<file path="src/rtl/alu_shift_pipe.sv">
// rtl/alu_shift_pipe.sv - two-stage valid/ready shift unit (SLL/SRL/SRA/ROL) built on a 32-bit left-shift core

// Combinational 32-bit logarithmic left shifter: five mux stages of 1/2/4/8/16 bits.
module lsh32 (
    input  logic [31:0] data,
    input  logic [4:0]  cnt,
    output logic [31:0] res
);
    logic [31:0] st1;
    logic [31:0] st2;
    logic [31:0] st3;
    logic [31:0] st4;

    assign st1 = cnt[0] ? {data[30:0], 1'b0}  : data;
    assign st2 = cnt[1] ? {st1[29:0], 2'b0}   : st1;
    assign st3 = cnt[2] ? {st2[27:0], 4'b0}   : st2;
    assign st4 = cnt[3] ? {st3[23:0], 8'b0}   : st3;
    assign res = cnt[4] ? {st4[15:0], 16'b0}  : st4;
endmodule

module alu_shift_pipe #(
    parameter int CNT_W = 16
) (
    input  logic             clk,
    input  logic             rst,
    input  logic             flush,
    input  logic             in_valid,
    output logic             in_ready,
    input  logic [1:0]       in_op,
    input  logic [31:0]      in_a,
    input  logic [4:0]       in_b,
    output logic             out_valid,
    input  logic             out_ready,
    output logic [31:0]      out_res,
    output logic             out_zero,
    output logic [CNT_W-1:0] op_cnt
);
    localparam logic [1:0] OP_SLL = 2'b00;
    localparam logic [1:0] OP_SRL = 2'b01;
    localparam logic [1:0] OP_SRA = 2'b10;
    localparam logic [1:0] OP_ROL = 2'b11;

    function automatic logic [31:0] rev32(input logic [31:0] x);
        logic [31:0] r;
        for (int i = 0; i < 32; i++) begin
            r[i] = x[31-i];
        end
        return r;
    endfunction

    logic        s1_valid;
    logic [1:0]  s1_op;
    logic [31:0] s1_a;
    logic [4:0]  s1_b;
    logic        s2_valid;

    logic adv1;
    logic adv2;
    logic in_fire;
    logic out_fire;

    assign adv2      = !s2_valid || out_ready;
    assign adv1      = adv2;
    assign in_ready  = !s1_valid || adv1;
    assign in_fire   = in_valid && in_ready;
    assign out_fire  = s2_valid && out_ready;
    assign out_valid = s2_valid;

    // Stage 1: request register
    always_ff @(posedge clk or posedge rst) begin
        if (rst) begin
            s1_valid <= 1'b0;
            s1_op    <= 2'b00;
            s1_a     <= 32'h0;
            s1_b     <= 5'h0;
        end else if (flush) begin
            s1_valid <= 1'b0;
        end else if (in_fire) begin
            s1_valid <= 1'b1;
            s1_op    <= in_op;
            s1_a     <= in_a;
            s1_b     <= in_b;
        end else if (adv1) begin
            s1_valid <= 1'b0;
        end
    end

    // Right shifts reuse the left core on bit-reversed operands.
    logic [31:0] a_rev;
    logic [5:0]  rot_amt;
    logic [31:0] lsh_a;
    logic [31:0] lsh_ra;
    logic [31:0] lsh_ones;
    logic [31:0] lsh_rot;

    assign a_rev   = rev32(s1_a);
    assign rot_amt = 6'd32 - {1'b0, s1_b};

    lsh32 u_core_sll  (.data(s1_a),          .cnt(s1_b),         .res(lsh_a));
    lsh32 u_core_srl  (.data(a_rev),         .cnt(s1_b),         .res(lsh_ra));
    lsh32 u_core_mask (.data(32'hFFFF_FFFF), .cnt(s1_b),         .res(lsh_ones));
    lsh32 u_core_rot  (.data(a_rev),         .cnt(rot_amt[4:0]), .res(lsh_rot));

    logic [31:0] srl_val;
    logic [31:0] sra_fill;
    logic [31:0] rol_hi;
    logic [31:0] result;

    assign srl_val  = rev32(lsh_ra);
    assign sra_fill = s1_a[31] ? ~rev32(lsh_ones) : 32'h0;
    assign rol_hi   = (s1_b == 5'd0) ? 32'h0 : rev32(lsh_rot);

    always_comb begin
        result = 32'h0;
        case (s1_op)
            OP_SLL:  result = lsh_a;
            OP_SRL:  result = srl_val;
            OP_SRA:  result = srl_val | sra_fill;
            OP_ROL:  result = lsh_a | rol_hi;
            default: result = 32'h0;
        endcase
    end

    // Stage 2: result register; data only moves when a real op advances so a bubble leaves it intact.
    always_ff @(posedge clk or posedge rst) begin
        if (rst) begin
            s2_valid <= 1'b0;
            out_res  <= 32'h0;
            out_zero <= 1'b1;
        end else if (flush) begin
            s2_valid <= 1'b0;
        end else if (adv2) begin
            s2_valid <= s1_valid;
            if (s1_valid) begin
                out_res  <= result;
                out_zero <= (result == 32'h0);
            end
        end
    end

    // A transfer in the flush cycle still happened downstream, so it is counted.
    always_ff @(posedge clk or posedge rst) begin
        if (rst) begin
            op_cnt <= '0;
        end else if (out_fire) begin
            op_cnt <= op_cnt + 1'b1;
        end
    end
endmodule

</file>
<file path="config.mk">
export PLATFORM = asap7
export DESIGN_NAME = alu_shift_pipe
export DESIGN_NICKNAME = d
export VERILOG_FILES = /design/src/rtl/alu_shift_pipe.sv
export SDC_FILE = /design/constraint.sdc
export NUM_CORES = 1
export LEC_CHECK = 0
export BUFFER_PORTS_ARGS = -buffer_cell BUFx2_ASAP7_75t_R
export CAP_MARGIN = 40
export CORE_ASPECT_RATIO = 1.1
export CORE_MARGIN = 2
export CORE_UTILIZATION = 57
export CORNER = BC
export DETAILED_ROUTE_END_ITERATION = 6
export GPL_TIMING_DRIVEN = 1
export PLACE_DENSITY = 0.9
export SETUP_SLACK_MARGIN = 5.0
export SYNTH_ARGS = -nofsm -noshare
export SYNTH_HDL_FRONTEND = slang
export SYNTH_HIERARCHICAL = 1
export SYNTH_MINIMUM_KEEP_SIZE = 0
export SYNTH_SLANG_ARGS = --single-unit
</file>
<file path="constraint.sdc">
# times in ps, capacitances in fF
create_clock -name clk -period 360 [get_ports clk]
set_input_delay 18 -clock clk [delete_from_list [all_inputs] [get_ports clk]]
set_output_delay 18 -clock clk [all_outputs]
set_load 0.5 [all_outputs]
</file>
# Yosys cells after proc, flatten, opt, wreduce, memory -nomap -nowiden
# Index checks and enable logic that the tools add are counted.
# op_classes
addsub,2
mul,0
div,0
order_cmp,0
n_eq_ne,3
shift,0
muxes,28
n_bitwise,4
n_reduce_logical,13
# ops
cell,count
32-bit 2-to-1 mux,21
32-bit case mux with 4 select lines,1
32-bit OR,2
32-bit logical NOT,1
32-bit inverter,1
16-bit by 1-bit adder with 16-bit output (second input constant),1
1-bit 2-to-1 mux,6
5-bit logical NOT,1
1-bit by 5-bit subtractor with 5-bit output (first input constant),1
2-bit == test (second input constant),2
3-bit AND reduction,1
3-bit nonzero test,1
2-bit by 1-bit == test with 1-bit output (second input constant),1
1-bit logical AND,2
1-bit logical NOT,2
2-bit logical NOT,1
1-bit logical OR,2
2-bit AND reduction,1
2-bit nonzero test,1
1-bit inverter,1
# word_totals
ff_bits,90
latch_bits,0
ramBits,0
mem_bits_ro,0
input_bits,44
out_inout_bits,51
wordCells,58
mem_count,0

# Longest topological paths before layout
# Gate-level depths: netlist of the first run.
# logic_depth
word_depth,10
depth_mapped,16
mapped_depth_nobuf,14

# Cells and area by module
# The synthesis of the first run kept the hierarchy.
# modules_own_cells
module,instances,cells_per_inst,area_each_um2,seq_area_each_um2
lsh32,4,305,32.032,0.000
alu_shift_pipe,1,582,77.376,34.117

# Least setup slack after synthesis of the first run
# OpenSTA, ideal clock, no wires.
# synth_path
kind,register -> register
startpoint,register s1_b[0]
endpoint,register out_zero
setup_time_ps,15.0
arrival_time_ps,366.5
t_required_ps,345.0
slack_ps,-21.4
path_stages_with_launch,16
n_path_buf,2
synth_period_minus_slack_ps,381.4
cell_sequence,DFFASRHQNx1 -> AND4x1 -> XNOR2x2 -> BUFx2 -> NOR2x1 -> BUFx2 -> AND2x2 -> AO22x1 -> OR4x1 -> INVx1 -> OR3x1 -> AO32x1 -> AND4x1 -> AND5x1 -> AND5x1 -> AO32x1
# synth_between
word_cells_on_any_way,29
cone_classes,add/sub: 1; mux: 23; bitwise: 3; reduce/logical: 2
# synth_lines
item,line,source
from (decl),54,logic [4:0] s1_b;
from (signal assigned),82,s1_b <= in_b;
1-bit by 5-bit subtractor with 5-bit output,97,"assign rot_amt = 6'd32 - {1'b0, s1_b};"
named net rot_amt[4],90,logic [5:0] rot_amt;
32-bit 2-to-1 mux,18,"assign res = cnt[4] ? {st4[15:0], 16'b0} : st4;"
named net lsh_rot[30],94,logic [31:0] lsh_rot;
32-bit 2-to-1 mux,111,assign rol_hi = (s1_b == 5'd0) ? 32'h0 : rev32(lsh_rot);
32-bit OR,119,OP_ROL: result = lsh_a | rol_hi;
32-bit case mux with 4 select lines,115,case (s1_op)
32-bit logical NOT,136,out_zero <= (result == 32'h0);
to (signal assigned),136,
to (decl),35,"output logic out_zero,"
# The timed path passes the listed nets, and every way through them passes these cells.
# A chain may end at the register's enable or synchronous reset.

# Final worst setup path of the first run
# layout_path
startpoint,register s1_b[1]
endpoint,register out_zero
# layout_between
word_cells_on_any_way,25
cone_classes,add/sub: 1; mux: 19; bitwise: 3; reduce/logical: 2
# layout_lines
item,line,source
1-bit by 5-bit subtractor with 5-bit output,97,
named net rot_amt[2],90,
32-bit 2-to-1 mux,16,"assign st3 = cnt[2] ? {st2[27:0], 4'b0} : st2;"
32-bit 2-to-1 mux,17,"assign st4 = cnt[3] ? {st3[23:0], 8'b0} : st3;"
32-bit 2-to-1 mux,18,
named net lsh_rot[30],94,
32-bit 2-to-1 mux,111,
32-bit OR,119,
32-bit case mux with 4 select lines,115,
32-bit logical NOT,136,
# The timed path passes the listed nets, and every way through them passes these cells.

==> results of run 1 <==
## what timing repair did
item / 4_1_cts / 5_1_grt
endpoints found under the hold margin: 46 / 4
setup buffers: 5 / 5
resized for setup: 3 / 9
gates cloned: 1 / 0
hold buffers: 86 / 4
setup endpoints to repair: 1 / 1
pin swaps: 2 / 5
## power breakdown
part	switching, W	total (W)	internal [W]
Sequential	0.0000720	0.000543	0.000471
Clock	0.000145	0.000248	0.000103
Combinational	0.00133	0.00248	0.00115
## per-layer routing
| layer | vias to the layer above | GRT usage | routed length, µm | share of wire |
|---|---|---|---|---|
| M7 | - | 0 | 0 | 0 |
| M6 | 0 | 0 | 2 | 0.00034 |
| M5 | 4 | 0.0272 | 187 | 0.031 |
| M4 | 226 | 0.0457 | 1070 | 0.18 |
| M3 | 2102 | 0.270 | 2910 | 0.49 |
| M2 | 10200 | 0.292 | 1770 | 0.30 |
| M1 | 7105 | - | - | - |
## how the worst max path moves through the flow
stage	from	end	slack, ps	depth (start not counted)
final	s1_b[1]	out_zero	-12	15
after global placement	s1_b[1]	out_zero	5	14
after floorplan	s1_b[0]	out_zero	5	16
after global routing	s1_b[1]	out_zero	-15	15
after CTS	s1_b[1]	out_zero	-1	15
after detailed placement	s1_b[0]	out_zero	1	15
## through the flow
step / std cells / power [W] / cell area (µm²) / TNS, ps
4_1_cts: 2324 / 0.00321 / 236 / -1.25
3_3_place_gp: 2216 / 0.00290 / 227 / 0
6_report: 2333 / 0.00328 / 237 / -12.0
2_1_floorplan: 1959 / 0.00250 / 213 / 0
5_1_grt: 2333 / 0.00335 / 237 / -15.5
3_5_place_dp: 2216 / 0.00293 / 227 / 0
## cell usage after synthesis, types with 63 or more instances
| cell | count |
|---|---|
| AOI21x1 | 98 |
| OA211x2 | 103 |
| OA21x2 | 125 |
| BUFx2 | 90 |
| DFFASRHQNx1 | 90 |
| AND2x2 | 149 |
| AO22x1 | 72 |
| AO21x1 | 91 |
| OR3x1 | 83 |
| NAND2x1 | 165 |
| AND3x1 | 63 |
| INVx1 | 205 |
## cell families (layout without fill, tap and decap cells)
group	after synthesis	after routing	share of synthesized area
AOI/OAI and AO/OA	720	720	0.435
and+or+nand+nor	628	628	0.282
xor gates and xnor gates	17	17	0.0134
buffers and inverters	346	574	0.103
DFF	90	90	0.166
other	1	158	0.000213
## critical path, cell delays in order (launching register included)
cell and delay (ps):
DFFASRHQNx1 50, BUFx6f 20, AND2x4 15, XNOR2x2 35, BUFx6f 20, OA31x2 22, OAI21x1 11, AND3x1 17
OR4x1 27, INVx1 7, OR3x1 13, AO32x1 23, AND4x1 22, AND5x1 26, AND5x1 27, AO32x1 18
## sequential cells by signal, summed over array words and instances (netlist names)
name,cells
op_cnt,16
out_res,32
out_valid,1
out_zero,1
s1_a,32
s1_b,5
s1_op,2
s1_valid,1
## layout make-up
| type | count | area, µm² |
|---|---|---|
| tie | 158 | 6.91 |
| multi-input combinational | 1365 | 151 |
| timing repair buffer | 349 | 29.9 |
| clock inverter | 4 | 0.598 |
| tap | 146 | 4.26 |
| sequential | 90 | 34.1 |
| inverter | 209 | 9.46 |
| clock buffer | 12 | 1.40 |
| fill | 1559 | 118 |
==> out/metrics.yaml, run 1 <==
hold_path:
  min_path_cells: 4
  holdPathEnd: "s1_a[20]"
  hold_start: "in_a[20]"
  min_path_type: "input port to flip-flop"
worst_setup_path:
  critPathLaunchType: "flip-flop"
  cp-end-kind: "flip-flop"
  critical_path_class: "flip-flop to flip-flop"
  critPathRequiredTime_ps: 397
  r2r-start: "s1_b[1]"
  regToRegSetupSlack_ps: -12
  rr_endpoint: "out_zero"
  path_max_fanout: 7
  cp.arrival_ps: 409
  r2r_cells: 15
run_status:
  status: "finished, violations left"
  violations: "negative setup slack"
sta:
  fin_ws_ps: -12.0
  slew_headroom: 0.302
  setup_violations: 1
  worstMarginPinSlew_ps: 223
  rsz0062_at_grt: "yes"
  whs_ps: 1.07
  period_share: 1.03
  max_freq_mhz: 2690
  clock_skew_ps: 5.41
  finalCriticalPeriod_ps: 372
  hold_viol: 0
  maxSlewViolCount: 0
route:
  wire_per_inst_um: 2.55
  dr.pass1.iters: 4
  initialDrtViolationCount: 570
  totalWireLength_um: 5950
  vias_per_cell: 8.41
  drc: 0
  ant_nets: 0
  route.vias.total: 19600
synthesis:
  yosysWarnings: 36
  ys.flop_type: "DFFASRHQNx1"
  synthDistinctLibCells: 48
  yosys_register_bits: 90
  ys_seq_area_frac: 0.166
  netlist_area_um2: 206
  synthArstFlopShare: 1.00
  synth_top_area_frac: 0.166
  synthTopCellsByArea: "DFFASRHQNx1, NAND2x1, AND2x2, OA21x2, OA211x2"
  synthCells: 1802
  synth_top_area_cell: "DFFASRHQNx1"
  synth_area_per_cell_um2: 0.114
global_route:
  first_global_vias: 17000
  grt_max_degree: 49
  grt_usage: 0.131
  grt_pass1_wl_um: 8970
  grt-ovfl-total: 0
floorplan:
  placementRows: 73
  core_um2: 355
  chipHeight_um: 23.9
  die_x_um: 22.1
  start_util: 0.578
  die_area_um2: 529
  ios: 95
clock_tree:
  clk_latency_ps: 53
  clockBufferDepth: 2
  root_buffer: "BUFx4"
  cts_tree: "built"
  htree_levels: 3
  cts_buffers: 9
  clkTransAtPathRegs_ps: 25
  clock_sinks: 90
layout:
  antenna_cells: 0
  num-nets-final: 2226
  fin_util: 0.668
  drive_gt1_frac: 0.399
  area_delta_synth_final_pct: 15.5
  final_common_cell: "INVx1"
  final_cell_mix: "INVx1, BUFx2, NAND2x1"
power_and_ir_drop:
  power.density_mw_per_mm2: 13800
  leakagePower_nw: 138
  peakVddDrop_mv: 5.02
job:
  drv_cap: 0
placed_design:
  hpwl_um: 4690
  preCtsSetupSlack_ps: 1.44
  portBuffers: 94
  gp_congestion: 0.723
Note: power is estimated with default switching activity, not from simulation.
==> run 2: changes to the inputs <==
--- a/config.mk
+++ b/config.mk
@@ -14,6 +14,7 @@
 export DETAILED_ROUTE_END_ITERATION = 6
 export GPL_TIMING_DRIVEN = 1
 export PLACE_DENSITY = 0.9
+export RECOVER_POWER = 50
 export SETUP_SLACK_MARGIN = 5.0
 export SYNTH_ARGS = -nofsm -noshare
 export SYNTH_HDL_FRONTEND = slang
==> constraint.sdc (replaced) <==
# times in ps, capacitances in fF
create_clock -name clk -period 360 [get_ports clk]
set_input_delay 18 -clock clk [delete_from_list [all_inputs] [get_ports clk]]
set_output_delay 18 -clock clk [all_outputs]
set_load 1 [all_outputs]
==> out/metrics.yaml, run 2 (synthesis results as in run 1) <==
worst_setup_path:
  critPathLaunchType: "flip-flop"
  cp.arrival_ps: 409  # about the same
  cp-end-kind: "flip-flop"
  path_max_fanout: 7  # unchanged
  regToRegSetupSlack_ps: -12  # about the same
  r2r-start: "s1_b[1]"
  r2r_cells: 15  # unchanged
  critPathRequiredTime_ps: 397  # about the same
  critical_path_class: "flip-flop to flip-flop"
  rr_endpoint: "out_zero"
global_route:
  grt_usage: 0.131  # unchanged
  grt_pass1_wl_um: 8970  # unchanged
  grt-ovfl-total: 0  # unchanged
  first_global_vias: 17000  # unchanged
  grt_max_degree: 49  # unchanged
layout:
  fin_area_um2: 237  # about the same
  num-nets-final: 2226  # unchanged
  final_cell_mix: "INVx1, BUFx2, NAND2x1"
  drive_gt1_frac: 0.399  # -0.000457
  multi_input_area_um2: 151  # unchanged
  register_area_um2: 34.1  # unchanged
  largestRegisters: "out_res: 32 flops, s1_a: 32 flops, op_cnt: 16 flops"
  area_delta_synth_final_pct: 15.5  # about the same
  fin_util: 0.668  # about the same
  final_common_cell: "INVx1"
  antenna_cells: 0  # unchanged
  fill_cells: 1560  # +0.064%
route:
  totalWireLength_um: 5950  # unchanged
  vias_per_cell: 8.41  # about the same
  wire_per_inst_um: 2.55  # unchanged
  drc: 0  # unchanged
  drt-m2-wl_um: 1770  # about the same
  route.vias.total: 19600  # -0.0051%
  wl_m4_um: 1070  # unchanged
  ant_nets: 0  # unchanged
  dr.pass1.iters: 4  # unchanged
  initialDrtViolationCount: 570  # unchanged
  route.m3.wl_um: 2910  # unchanged
sta:
  rsz0062_at_grt: "yes"
  period_share: 1.03  # about the same
  max_freq_mhz: 2690  # unchanged
  finalCriticalPeriod_ps: 372  # -0.000200 ps
  worstMarginPinSlew_ps: 355  # +131 ps
  setup_violations: 1  # unchanged
  clock_skew_ps: 5.41  # -0.000200 ps
  slew_headroom: -0.109  # -0.410
  maxSlewViolCount: 49  # +49
  fin_ws_ps: -12.0  # +0.000200 ps
  hold_viol: 0  # unchanged
run_status:
  status: "finished, violations left"
  violations: "max-capacitance violations, max-slew violations, negative setup slack"
hold_path:
  min_path_cells: 4  # unchanged
  min_path_type: "input port to flip-flop"
  holdPathEnd: "s1_a[20]"
  hold_start: "in_a[20]"
placed_design:
  portBuffers: 94  # unchanged
  gp_congestion: 0.723  # unchanged
  hpwl_um: 4690  # unchanged
  preCtsSetupSlack_ps: 1.44  # unchanged
  place_area_um2: 227  # unchanged
floorplan:
  start_util: 0.578  # unchanged
  placementRows: 73  # unchanged
  chipHeight_um: 23.9  # unchanged
  core_um2: 355  # unchanged
  die_area_um2: 529  # unchanged
  ios: 95  # unchanged
  die_x_um: 22.1  # unchanged
clock_tree:
  cts_tree: "built"
  clock_sinks: 90  # unchanged
  clockBufferDepth: 2  # unchanged
  htree_levels: 3  # unchanged
  clkTransAtPathRegs_ps: 25  # about the same
  clk_latency_ps: 53  # about the same
  root_buffer: "BUFx4"
  cts_buffers: 9  # unchanged
power_and_ir_drop:
  p_total_w: 0.00329  # +0.43%
  power.density_mw_per_mm2: 13900  # +0.44%
  peakVddDrop_mv: 5.04  # +0.32%
  leakagePower_nw: 138  # about the same
job:
  drv_cap: 1  # +1
-- run 2: final cells by class --
cell class / instances / area share
Clock buffer: 12 / 0.00590
Clock inverter: 4 / 0.00252
Inverter: 209 / 0.0398
Multi-Input combinational cell: 1365 / 0.635
Sequential cell: 90 / 0.144
Tap cell: 146 / 0.0179
Tie cell: 158 / 0.0291
Timing Repair Buffer: 349 / 0.126
-- run 2: per-layer routing --
layer,share of wire,GRT usage,vias up
M7,0,0,-
M6,0.00034,0,0
M5,0.031,0.0272,4
M4,0.18,0.0457,226
M3,0.49,0.270,2100
M2,0.30,0.292,10200
M1,-,-,7105
-- run 2: report_power, final --
part	switching (W)	internal, W
registers	0.0000721	0.000472
logic	0.00134	0.00116
clock network	0.000145	0.000103
total	0.00156	0.00173
-- run 2: how the worst max path moves through the flow --
stage,depth (start not counted),endpoint,start
after detailed placement,15,out_zero,s1_b[0]
after CTS,15,out_zero,s1_b[1]
after global placement,14,out_zero,s1_b[1]
after floorplan,16,out_zero,s1_b[0]
after global routing,15,out_zero,s1_b[1]
final,15,out_zero,s1_b[1]
-- run 2: critical path, stage by stage, from the launching register on --
cell and delay, ps:
DFFASRHQNx1 50, BUFx6f 20, AND2x4 15, XNOR2x2 35
BUFx6f 20, OA31x2 22, OAI21x1 11, AND3x1 17
OR4x1 27, INVx1 7, OR3x1 13, AO32x1 23
AND4x1 22, AND5x1 26, AND5x1 27, AO32x1 18
-- run 2: repair_timing --
item,CTS,global route
resized for setup,3,9
setup buffers,5,5
setup endpoints to repair,1,1
gates cloned,1,0
endpoints found under the hold margin,46,4
hold buffers,86,4
pin swaps,2,5
-- run 2: per-stage QoR --
stage	hold WS [ps]	TNS [ps]	cells
3_3_place_gp	34.4	0	2216
2_1_floorplan	22.9	0	1959
4_1_cts	0.648	-1.25	2324
5_1_grt	0.303	-15.5	2333
6_report	1.06	-12.0	2333
3_5_place_dp	34.4	0	2216
